`src/rtl/spi_slave_rx_sampler_pkg.sv`:
```
`default_nettype none
// ============================================================================
//  Module      : spi_slave_rx_sampler_pkg
//  Description : Shared types and constants for the SPI slave receive sampler.
//  Revision    : 1.0 - initial release
// ============================================================================
package spi_slave_rx_sampler_pkg;

    typedef enum logic [1:0] {
        ST_RESYNC = 2'd0,
        ST_IDLE   = 2'd1,
        ST_ACTIVE = 2'd2
    } state_e;

    // SPI modes encoded as {CPOL, CPHA}
    localparam logic [1:0] MODE0 = 2'b00;
    localparam logic [1:0] MODE1 = 2'b01;
    localparam logic [1:0] MODE2 = 2'b10;
    localparam logic [1:0] MODE3 = 2'b11;

    localparam int BIT_CNT_W = 16;

    // Modes 0 and 3 sample MOSI on the rising SCLK edge, modes 1 and 2 on the falling one.
    function automatic logic mode_samples_rising(input logic [1:0] mode);
        case (mode)
            MODE1, MODE2: return 1'b0;
            default:      return 1'b1;
        endcase
    endfunction

endpackage
`default_nettype wire

```
`src/rtl/spi_slave_rx_sampler_if.sv`:
```
`default_nettype none
// ============================================================================
//  Module      : spi_slave_rx_sampler_if
//  Description : Raw SPI pins plus the frame/bit strobes towards the packer.
//  Revision    : 1.0 - initial release
// ============================================================================
interface spi_slave_rx_sampler_if;

    logic spi_sclk;
    logic spi_cs_n;
    logic spi_mosi;
    logic start;
    logic finish;
    logic rx_data;
    logic rx_valid;
    logic frame_err;

    modport master (
        output spi_sclk, spi_cs_n, spi_mosi,
        input  start, finish, rx_data, rx_valid, frame_err
    );

    modport slave (
        input  spi_sclk, spi_cs_n, spi_mosi,
        output start, finish, rx_data, rx_valid, frame_err
    );

endinterface
`default_nettype wire

```
`src/rtl/spi_slave_rx_sampler_pin_sync.sv`:
```
`default_nettype none
// ============================================================================
//  Module      : spi_slave_rx_sampler_pin_sync
//  Description : Synchroniser, optional glitch filter and edge detector for one
//                asynchronous pin. Filter enabled by SPI_RX_GLITCH_FILTER_EN.
//  Revision    : 1.0 - initial release
// ============================================================================
module spi_slave_rx_sampler_pin_sync #(
    parameter int SYNC_STAGES = 2,
    parameter bit RESET_VAL   = 1'b0
) (
    input  wire logic clk,
    input  wire logic rst,
    input  wire logic i_pin,
    output logic      o_sync,
    output logic      o_level,
    output logic      o_rise,
    output logic      o_fall
);

    logic [SYNC_STAGES-1:0] r_sync;
    logic                   r_hist;
    logic                   w_level;
    logic                   w_sync_last;

    always_ff @(posedge clk) begin
        if (rst) begin
            r_sync <= {SYNC_STAGES{RESET_VAL}};
        end else begin
            r_sync <= {r_sync[SYNC_STAGES-2:0], i_pin};
        end
    end

    assign w_sync_last = r_sync[SYNC_STAGES-1];

`ifdef SPI_RX_GLITCH_FILTER_EN
    logic r_prev;

    always_ff @(posedge clk) begin
        if (rst) begin
            r_prev <= RESET_VAL;
        end else begin
            r_prev <= w_sync_last;
        end
    end

    // A new level is accepted once it has been seen on two consecutive clocks;
    // otherwise the last accepted level (the history flop) is held.
    assign w_level = (w_sync_last == r_prev) ? w_sync_last : r_hist;
    assign o_sync  = r_prev;
`else
    assign w_level = w_sync_last;
    assign o_sync  = w_sync_last;
`endif

    always_ff @(posedge clk) begin
        if (rst) begin
            r_hist <= RESET_VAL;
        end else begin
            r_hist <= w_level;
        end
    end

    assign o_level = w_level;
    assign o_rise  = w_level & ~r_hist;
    assign o_fall  = ~w_level & r_hist;

endmodule
`default_nettype wire

```
`src/rtl/spi_slave_rx_sampler.sv`:
```
`default_nettype none
// ============================================================================
//  Module      : spi_slave_rx_sampler
//  Description : SPI slave RX front end: oversamples SCLK/CS_N/MOSI and emits
//                frame markers, qualified bits and a frame-length error flag.
//                Optional glitch filter: SPI_RX_GLITCH_FILTER_EN.
//  Revision    : 1.0 - initial release
// ============================================================================
module spi_slave_rx_sampler
    import spi_slave_rx_sampler_pkg::*;
#(
    parameter bit CPOL        = 1'b0,
    parameter bit CPHA        = 1'b0,
    parameter int SYNC_STAGES = 2
) (
    input  wire logic              clock,
    input  wire logic              rst,
    spi_slave_rx_sampler_if.slave  spi
);

    localparam logic [1:0] c_ST_RESYNC   = ST_RESYNC;
    localparam logic [1:0] c_ST_IDLE     = ST_IDLE;
    localparam logic [1:0] c_ST_ACTIVE   = ST_ACTIVE;
    localparam logic [1:0] c_MODE        = {CPOL, CPHA};
    localparam logic       c_SAMPLE_RISE = mode_samples_rising(c_MODE);
    // Cycles to let the reset presets drain out of the synchronisers (filter included)
    localparam logic [7:0] c_FLUSH       = 8'(SYNC_STAGES + 2);

    logic w_sclk_sync, w_sclk_level, w_sclk_rise, w_sclk_fall;
    logic w_cs_sync,   w_cs_level,   w_cs_rise,   w_cs_fall;
    logic w_mosi_sync, w_mosi_level, w_mosi_rise, w_mosi_fall;
    logic w_sample;
    logic w_unused;

    logic [1:0]           r_state;
    logic [7:0]           r_flush;
    logic [BIT_CNT_W-1:0] r_bit_cnt;
    logic                 r_start;
    logic                 r_finish;
    logic                 r_rx_data;
    logic                 r_rx_valid;
    logic                 r_frame_err;

    spi_slave_rx_sampler_pin_sync #(
        .SYNC_STAGES (SYNC_STAGES),
        .RESET_VAL   (CPOL)
    ) u_sclk_sync (
        .clk     (clock),
        .rst     (rst),
        .i_pin   (spi.spi_sclk),
        .o_sync  (w_sclk_sync),
        .o_level (w_sclk_level),
        .o_rise  (w_sclk_rise),
        .o_fall  (w_sclk_fall)
    );

    spi_slave_rx_sampler_pin_sync #(
        .SYNC_STAGES (SYNC_STAGES),
        .RESET_VAL   (1'b1)
    ) u_cs_sync (
        .clk     (clock),
        .rst     (rst),
        .i_pin   (spi.spi_cs_n),
        .o_sync  (w_cs_sync),
        .o_level (w_cs_level),
        .o_rise  (w_cs_rise),
        .o_fall  (w_cs_fall)
    );

    spi_slave_rx_sampler_pin_sync #(
        .SYNC_STAGES (SYNC_STAGES),
        .RESET_VAL   (1'b0)
    ) u_mosi_sync (
        .clk     (clock),
        .rst     (rst),
        .i_pin   (spi.spi_mosi),
        .o_sync  (w_mosi_sync),
        .o_level (w_mosi_level),
        .o_rise  (w_mosi_rise),
        .o_fall  (w_mosi_fall)
    );

    assign w_unused = &{1'b0, w_sclk_sync, w_sclk_level, w_cs_sync,
                        w_mosi_level, w_mosi_rise, w_mosi_fall};

    assign w_sample = c_SAMPLE_RISE ? w_sclk_rise : w_sclk_fall;

    always_ff @(posedge clock) begin
        if (rst) begin
            r_state     <= c_ST_RESYNC;
            r_flush     <= '0;
            r_bit_cnt   <= '0;
            r_start     <= 1'b0;
            r_finish    <= 1'b0;
            r_rx_data   <= 1'b0;
            r_rx_valid  <= 1'b0;
            r_frame_err <= 1'b0;
        end else begin
            r_start     <= 1'b0;
            r_finish    <= 1'b0;
            r_rx_data   <= 1'b0;
            r_rx_valid  <= 1'b0;
            r_frame_err <= 1'b0;
            case (r_state)
                c_ST_RESYNC: begin
                    // A frame that was live at reset release is skipped: only a
                    // genuinely deasserted chip select re-arms the receiver.
                    if (r_flush != c_FLUSH) begin
                        r_flush <= r_flush + 8'd1;
                    end else if (w_cs_level) begin
                        r_state <= c_ST_IDLE;
                    end
                end
                c_ST_IDLE: begin
                    if (w_cs_fall) begin
                        r_start   <= 1'b1;
                        r_bit_cnt <= '0;
                        r_state   <= c_ST_ACTIVE;
                    end
                end
                c_ST_ACTIVE: begin
                    if (w_cs_rise) begin
                        r_finish    <= 1'b1;
                        r_frame_err <= (r_bit_cnt[2:0] != 3'd0);
                        r_state     <= c_ST_IDLE;
                    end else if (w_sample) begin
                        r_rx_valid <= 1'b1;
                        r_rx_data  <= w_mosi_sync;
                        if (r_bit_cnt != {BIT_CNT_W{1'b1}}) begin
                            r_bit_cnt <= r_bit_cnt + BIT_CNT_W'(1);
                        end
                    end
                end
                default: begin
                    r_state <= c_ST_RESYNC;
                end
            endcase
        end
    end

    assign spi.start     = r_start;
    assign spi.finish    = r_finish;
    assign spi.rx_data   = r_rx_data;
    assign spi.rx_valid  = r_rx_valid;
    assign spi.frame_err = r_frame_err;

endmodule
`default_nettype wire
```
`src/flat_wrapper.sv`:
```
// flat-port wrapper written by rule: the top's interface ports become plain ports
module spi_slave_rx_sampler_flat import spi_slave_rx_sampler_pkg::*;
#(
    parameter bit CPOL        = 1'b0,
    parameter bit CPHA        = 1'b0,
    parameter int SYNC_STAGES = 2
)
  (clock, rst, spi_spi_sclk, spi_spi_cs_n, spi_spi_mosi, spi_start, spi_finish, spi_rx_data, spi_rx_valid, spi_frame_err);
  spi_slave_rx_sampler_if spi_i ();
  input  wire logic clock;
  input  wire logic rst;
  input wire logic [$bits(spi_i.spi_sclk)-1:0] spi_spi_sclk;
  input wire logic [$bits(spi_i.spi_cs_n)-1:0] spi_spi_cs_n;
  input wire logic [$bits(spi_i.spi_mosi)-1:0] spi_spi_mosi;
  output wire logic [$bits(spi_i.start)-1:0] spi_start;
  output wire logic [$bits(spi_i.finish)-1:0] spi_finish;
  output wire logic [$bits(spi_i.rx_data)-1:0] spi_rx_data;
  output wire logic [$bits(spi_i.rx_valid)-1:0] spi_rx_valid;
  output wire logic [$bits(spi_i.frame_err)-1:0] spi_frame_err;
  assign spi_i.spi_sclk = spi_spi_sclk;
  assign spi_i.spi_cs_n = spi_spi_cs_n;
  assign spi_i.spi_mosi = spi_spi_mosi;
  assign spi_start = spi_i.start;
  assign spi_finish = spi_i.finish;
  assign spi_rx_data = spi_i.rx_data;
  assign spi_rx_valid = spi_i.rx_valid;
  assign spi_frame_err = spi_i.frame_err;
  spi_slave_rx_sampler #(.CPOL(CPOL), .CPHA(CPHA), .SYNC_STAGES(SYNC_STAGES)) u_core (.clock(clock), .rst(rst), .spi(spi_i));
endmodule
```
`config.mk`:
```
export PLATFORM = ihp-sg13g2
export DESIGN_NAME = spi_slave_rx_sampler_flat
export DESIGN_NICKNAME = d
export VERILOG_FILES = /design/src/rtl/spi_slave_rx_sampler_pkg.sv /design/src/rtl/spi_slave_rx_sampler_if.sv /design/src/rtl/spi_slave_rx_sampler_pin_sync.sv /design/src/rtl/spi_slave_rx_sampler.sv /design/src/flat_wrapper.sv
export SDC_FILE = /design/constraint.sdc
export NUM_CORES = 1
export LEC_CHECK = 0
export BUFFER_PORTS_ARGS = -buffer_cell sg13g2_buf_2
export CAP_MARGIN = 15
export CELL_PAD_IN_SITES_DETAIL_PLACEMENT = 1
export CELL_PAD_IN_SITES_GLOBAL_PLACEMENT = 2
export CORE_MARGIN = 30
export CORE_UTILIZATION = 25
export CTS_BUF_LIST = sg13g2_buf_8
export DETAILED_ROUTE_END_ITERATION = 8
export GPL_TIMING_DRIVEN = 0
export HOLD_SLACK_MARGIN = 0.03
export PLACE_DENSITY = 0.52
export SETUP_SLACK_MARGIN = 0.15
export SYNTH_ARGS = -nofsm -noshare
export SYNTH_HDL_FRONTEND = slang
export SYNTH_SLANG_ARGS = --single-unit
export TNS_END_PERCENT = 100
```
`constraint.sdc`:
```
create_clock -name clock -period 2.4 [get_ports clock]
set_input_delay 0.6 -clock clock [delete_from_list [all_inputs] [get_ports clock]]
set_output_delay 0.6 -clock clock [all_outputs]
set_load 0.01 [all_outputs]
```
==> impl_metrics.yaml, run 1 <==
floorplanning:
  initial_core_util_pct: 25.4
  ios: 10
  rows: 31
  core_area_sq_um: 13900
  dieArea_sq_um: 32000
  die_x_um: 179
  n_tap_cell: 0
  chipHeight_um: 179
finish:
  drive_gt1_share_pct: 8.70
  fin_cells: 276
  layout_common_cells: "dfrbpq_1, tiehi, nor2_1"
  nets: 282
  diodes: 0
  syn_to_final_growth_pct: 17.5
setup_path:
  cp-start-kind: "flip-flop"
  arrival_ns: 1.81
  worstPathMaxFanout: 8
  path_class: "flip-flop to flip-flop"
  crit_required_ns: 2.44
  rrSetupSlack_ns: 0.62
  end_kind: "flip-flop"
global_route:
  grt_usage_pct: 3.14
  grt_pass1_wl_um: 11200
  grt_pass1_vias: 1711
  grt-ovfl-total: 0
  grt_max_degree: 9
  antenna_found_initial: 0
detailed_routing:
  first_pass_iters: 4
  vias: 1532
  ant_nets: 0
  drt-total-wl_um: 6700
  first_iter_violations: 81
  viasPerCell: 5.55
  wl_per_cell_um: 24.3
  drcViolationCount: 0
pwr:
  p_int_mw: 1.21
  clkPwrFrac_pct: 31.6
  power.leakage_nw: 598
  p_per_area_nw_per_um2: 344
  seqPwrFrac_pct: 64.5
  p_comb_share_pct: 3.9
  power.switching_mw: 0.220
  switching_share_pct: 15.4
  ir_drop_uv: 3590
placed_design:
  dp_hpwl_um: 5110
  place_ws_ns: 0.399
  port_buffers: 9
  gp_congestion: 0.466
  placed_cells: 266
sta:
  setup_viol: 0
  period_needed_ns: 1.78
  hold_violations: 0
  fin_ws_ns: 0.624
  finalSetupTns_ns: 0
  post-route-period-util_pct: 74.0
  slew_headroom_pct: 84.5
  slew_violations: 0
  finClkSkew_ns: 0.00372
  rsz0062_at_grt: "false"
  fmax_ghz: 0.563
  tightestPinTransition_ns: 0.389
  fanout_violations: 0
synth:
  synth_ff_type: "dfrbpq_1"
  syn_inst: 213
  syn_area_per_cell_sq_um: 16.6
  yosysTopAreaCell: "dfrbpq_1"
  yosysWarnings: 1
  synth.distinct_cells: 29
  yosysTopAreaCellShare_pct: 54.1
  seq_area_frac_synth_pct: 54.1
  synth.area.top_cells: "dfrbpq_1, a21oi_1, nor2_1"
  syn_area_sq_um: 3530
  ys_ff_latch: 39
outcome:
  status: "finished clean"
run:
  max-cap-violations: 0
clocking:
  postCtsSetupRepairBufs: 0
  cts_tree: "done"
  clkTransAtPathRegs_ns: 0.03
  cts.path.max_buffers: 2
  insertion_delay_ns: 0.17
  htreeDepth: 3
  postCtsHoldBufs: 0
  post_cts_resized: 0
  cts_buffers: 9
  clock-root-buffer: "buf_8"
  clock-sinks: 39
worst_hold_path:
  worstHoldPathType: "flip-flop to flip-flop"
path summary, 6_finish.rpt:
check                                          startpoint                                 endpoint  depth (start not counted)
setup reg to reg         u_core.r_bit_cnt[3]$_SDFFE_PP0P_        u_core.r_bit_cnt[14]$_SDFFE_PP0P_                          9
hold / removal    u_core.u_sclk_sync.r_sync[0]$_SDFF_PP0_  u_core.u_sclk_sync.r_sync[1]$_SDFF_PP0_                          1
setup / recovery         u_core.r_bit_cnt[3]$_SDFFE_PP0P_        u_core.r_bit_cnt[14]$_SDFFE_PP0P_                          9
hold reg to reg   u_core.u_sclk_sync.r_sync[0]$_SDFF_PP0_  u_core.u_sclk_sync.r_sync[1]$_SDFF_PP0_                          1
cell families after synthesis:
group | share of synthesized area, %
muxes | 0.513
other | 0.205
AOI/OAI and AO/OA | 10.0
DFF | 54.1
xor gates and xnor gates | 3.29
and+or+nand+nor | 27.7
buffers and inverters | 4.21
flip-flops by register name (all words and copies together), names as in the netlist:
signal	cells
u_core.u_cs_sync.r_hist	1
u_core.spi.frame_err	1
u_core.r_bit_cnt	16
u_core.spi.finish	1
u_core.spi.rx_valid	1
u_core.u_mosi_sync.r_sync	2
u_core.spi.start	1
u_core.u_sclk_sync.r_sync	2
u_core.r_flush	8
u_core.u_cs_sync.r_sync	2
u_core.r_state	2
u_core.spi.rx_data	1
u_core.u_sclk_sync.r_hist	1
per-layer routing:
layer	vias to the layer above	routed length (um)	GRT usage, %
Metal4	0	3	0
Metal2	666	3490	7.59
Metal3	2	3200	5.23
Metal5	-	0	0
Metal1	864	-	-
cells in the mapped netlist (2+ instances only):
library cell  number
nand3_1           11
xnor2_1            3
and2_1             4
buf_4              2
or4_1              4
nor4_1             5
nor3_1             7
xor2_1             5
a22oi_1            5
inv_1             15
dfrbpq_1          39
nand4_1           10
buf_1              3
nand2_1           13
or2_1              4
nand2b_1           5
o21ai_1           14
nor2_1            21
and3_1             5
nor2b_1            8
a21oi_1           19
and4_1             4
per-stage QoR:
stage	power, mW	hold slack (ns)	area [sq um]	util [%]
finish	1.43	0.256	4150	29.9
detailed placement	0.984	0.251	3940	28.3
global route	1.48	0.273	4150	29.9
CTS	1.45	0.259	4150	29.9
global placement	0.983	0.252	3890	28.0
floorplan	0.967	0.244	3810	-
power by group through the flow:
stage / clock network, mW / registers (mW) / logic (mW)
floorplan: 0 / 0.923 / 0.0436
global placement: 0 / 0.927 / 0.0559
detailed placement: 0 / 0.927 / 0.0569
CTS: 0.470 / 0.920 / 0.0573
global route: 0.493 / 0.922 / 0.0674
finish: 0.451 / 0.920 / 0.0561
worst max-delay path: stages (launching register included):
cell	delay, ns
dfrbpq_1	0.22
nand3_1	0.27
or4_1	0.28
o21ai_1	0.10
buf_4	0.12
buf_1	0.15
nand3_1	0.11
buf_4	0.10
buf_1	0.16
o21ai_1	0.12
layout make-up:
class                           count  area [sq um]
Fill cell                        1022          9740
Sequential cell                    39          1910
Multi-Input combinational cell    151          1470
Tie cell                           39           283
Clock buffer                        9           212
Timing Repair Buffer               15           125
Inverter                           16          88.9
Buffer                              6          59.9
Clock inverter                      1          5.44
No activity file was read; power rests on OpenSTA's default activity.
==> run 2: changes to the inputs <==
ABC_AREA = 1   (was unset)
PLACE_DENSITY = 0.54   (was 0.52)
clock period = 1.7 ns   (was 2.4 ns; I/O delays follow)
==> impl_metrics.yaml, run 2 <==
synth:
  yosysTopAreaCell: "dfrbpq_1"
  syn_inst: 241
  ys_ff_latch: 39
  synth.most_common_cell: "dfrbpq_1"
  yosysTopAreaCellShare_pct: 52.9
  synth.distinct_cells: 25
  synth_ff_type: "dfrbpq_1"
  seq_area_frac_synth_pct: 52.9
  synth.area.top_cells: "dfrbpq_1, nand3_1, nor2_1"
  synth_top_cells_by_count: "dfrbpq_1, nor2_1, nand2_1, inv_1, nand3_1"
  syn_area_sq_um: 3610
  syn_area_per_cell_sq_um: 15.0
  yosysWarnings: 1
setup_path:
  cpPeakStageDelay_ns: 0.19
  arrival_ns: 1.86
  worstPathMaxFanout: 4
  slowest_stage: "dfrbpq_2"
  r2r-start: "u_core.r_bit_cnt[1]$_SDFFE_PP0P_"
  cp-startpoint: "u_core.r_bit_cnt[1]$_SDFFE_PP0P_"
  path_class: "flip-flop to flip-flop"
  crit_chain: "nand2_2 > nor3_2 > nand4_1 > buf_2 > nor3_2 > nand4_1 > buf_1 > buf_1 > buf_2 > buf_2 > buf_1 > buf_1 > buf_1 > buf_2 > inv_2 > a21oi_2 > nor3_2 > nand3_1 > a21oi_1"
  cp-start-kind: "flip-flop"
  crit_required_ns: 1.75
  end_kind: "flip-flop"
  cpMostUsedCell: "buf_1"
  reg2reg_depth: 19
sta:
  slew_headroom_pct: 89.8
  fmax_ghz: 0.551
  tightestPinTransition_ns: 0.256
  fin_ws_ns: -0.115
  slew_violations: 0
  hold_violations: 0
  finalSetupTns_ns: -1.05
  setup_viol: 16
  period_needed_ns: 1.81
  fanout_violations: 0
  rsz0062_at_grt: "true"
  finClkSkew_ns: 0.00360
  post-route-period-util_pct: 107
global_route:
  antenna_found_initial: 0
  grt_usage_pct: 3.13
  grt_max_degree: 9
  grt_pass1_vias: 1754
  grt_pass1_wl_um: 11400
  grt-ovfl-total: 0
finish:
  layout_common_cells: "tiehi, dfrbpq_1, inv_1"
  layout_commonest_cell: "tiehi"
  n_fill_cell: 1047
  seqCellArea_sq_um: 1920
  fin_util_pct: 33.8
  fin_cells: 343
  nets: 344
  reg_top3: "u_core.r_bit_cnt (16), u_core.r_flush (8)"
  regMostFlops: "u_core.r_bit_cnt"
  largest_reg_flops: 16
  syn_to_final_growth_pct: 31.2
  multi_input_area_sq_um: 1440
  diodes: 0
  drive_gt1_share_pct: 19.8
pwr:
  power.leakage_nw: 570
  p_per_area_nw_per_um2: 592
  power.total_mw: 2.80
  ir_drop_uv: 5260
placed_design:
  gp_congestion: 0.467
  placed_cells: 295
  dp_hpwl_um: 5030
  port_buffers: 8
worst_hold_path:
  worstHoldPathType: "flip-flop to flip-flop"
  hold_depth: 1
  hold_start: "u_core.u_mosi_sync.r_sync[1]$_SDFF_PP0_"
detailed_routing:
  vias: 1693
  first_pass_iters: 4
  viasPerCell: 4.94
  drcViolationCount: 0
  ant_nets: 0
  first_iter_violations: 57
  wl_per_cell_um: 21.2
  drt-total-wl_um: 7280
clocking:
  cts_buffers: 9
  cts_tree: "done"
  clkTransAtPathRegs_ns: 0.03
  clock-sinks: 39
  cts.path.max_buffers: 2
  insertion_delay_ns: 0.18
  clock-root-buffer: "buf_8"
  htreeDepth: 3
floorplanning:
  core_area_sq_um: 14000
  rows: 31
  die_x_um: 180
  ios: 10
  dieArea_sq_um: 32500
  initial_core_util_pct: 25.8
  chipHeight_um: 180
  n_tap_cell: 0
outcome:
  status: "complete, but fails checks"
  violations: "negative setup slack"
run:
  max-cap-violations: 0
## run 2: stage by stage
step / setup WS [ns] / hold WS (ns) / instance area, sq um
2_1_floorplan: 0.0775 / 0.246 / 3890
3_3_place_gp: -0.332 / 0.249 / 3960
3_5_place_dp: -0.615 / 0.253 / 4020
4_1_cts: -0.117 / 0.261 / 4590
5_1_grt: -0.315 / 0.268 / 4730
6_report: -0.115 / 0.259 / 4730
## run 2: where the power goes
group / internal [mW] / switching, mW
sequential: 1.42 / 0.0596
clock: 0.399 / 0.269
combinational: 0.340 / 0.312
total: 2.16 / 0.641
## run 2: cells by family after synthesis
family          Yosys count  share of synthesized area, %
simple gates            142                          33.9
buf+inv                  40                          8.04
flops                    39                          52.9
compound gates           19                          4.93
other cells               1                         0.201
## run 2: path summary, 6_finish.rpt
kind	end	slack [ns]
setup / recovery	u_core.r_bit_cnt[13]$_SDFFE_PP0P_	-0.11
setup reg to reg	u_core.r_bit_cnt[13]$_SDFFE_PP0P_	-0.11
hold reg to reg	u_core.spi.rx_data$_SDFF_PP0_	0.26
hold / removal	u_core.spi.rx_data$_SDFF_PP0_	0.26
## run 2: routing by layer
layer   vias to the layer above  global-route usage [%]  part of all wire, %  routed length, um
Metal2                      710                    8.24                   59               4280
Metal5                        -                       0                0.082                  6
Metal1                      966                       -                    -                  -
Metal3                       15                    4.68                   40               2940
Metal4                        2                       0                 0.76                 55
## run 2: cell type report
type,instances,share of cell area (%)
tie,39,5.98
multi-input combinational,161,30.3
sequential,39,40.5
buffer,8,2.49
clock inverter,6,0.690
timing repair buffer,49,11.5
inverter,32,3.99
clock buffer,9,4.48
## run 2: worst max-delay path, delay by kind of cell (launching register included)
kind / cells / cell delay, ns
compound gates: 2 / 0.13
buf+inv: 10 / 0.69
flops: 1 / 0.19
simple gates: 7 / 0.65
## run 2: repair_timing
item	4_1_cts	5_1_grt
pin swaps	21	16
hold buffers	0	0
endpoints found under the setup margin	16	18
setup buffers	24	9
resized for setup	22	14
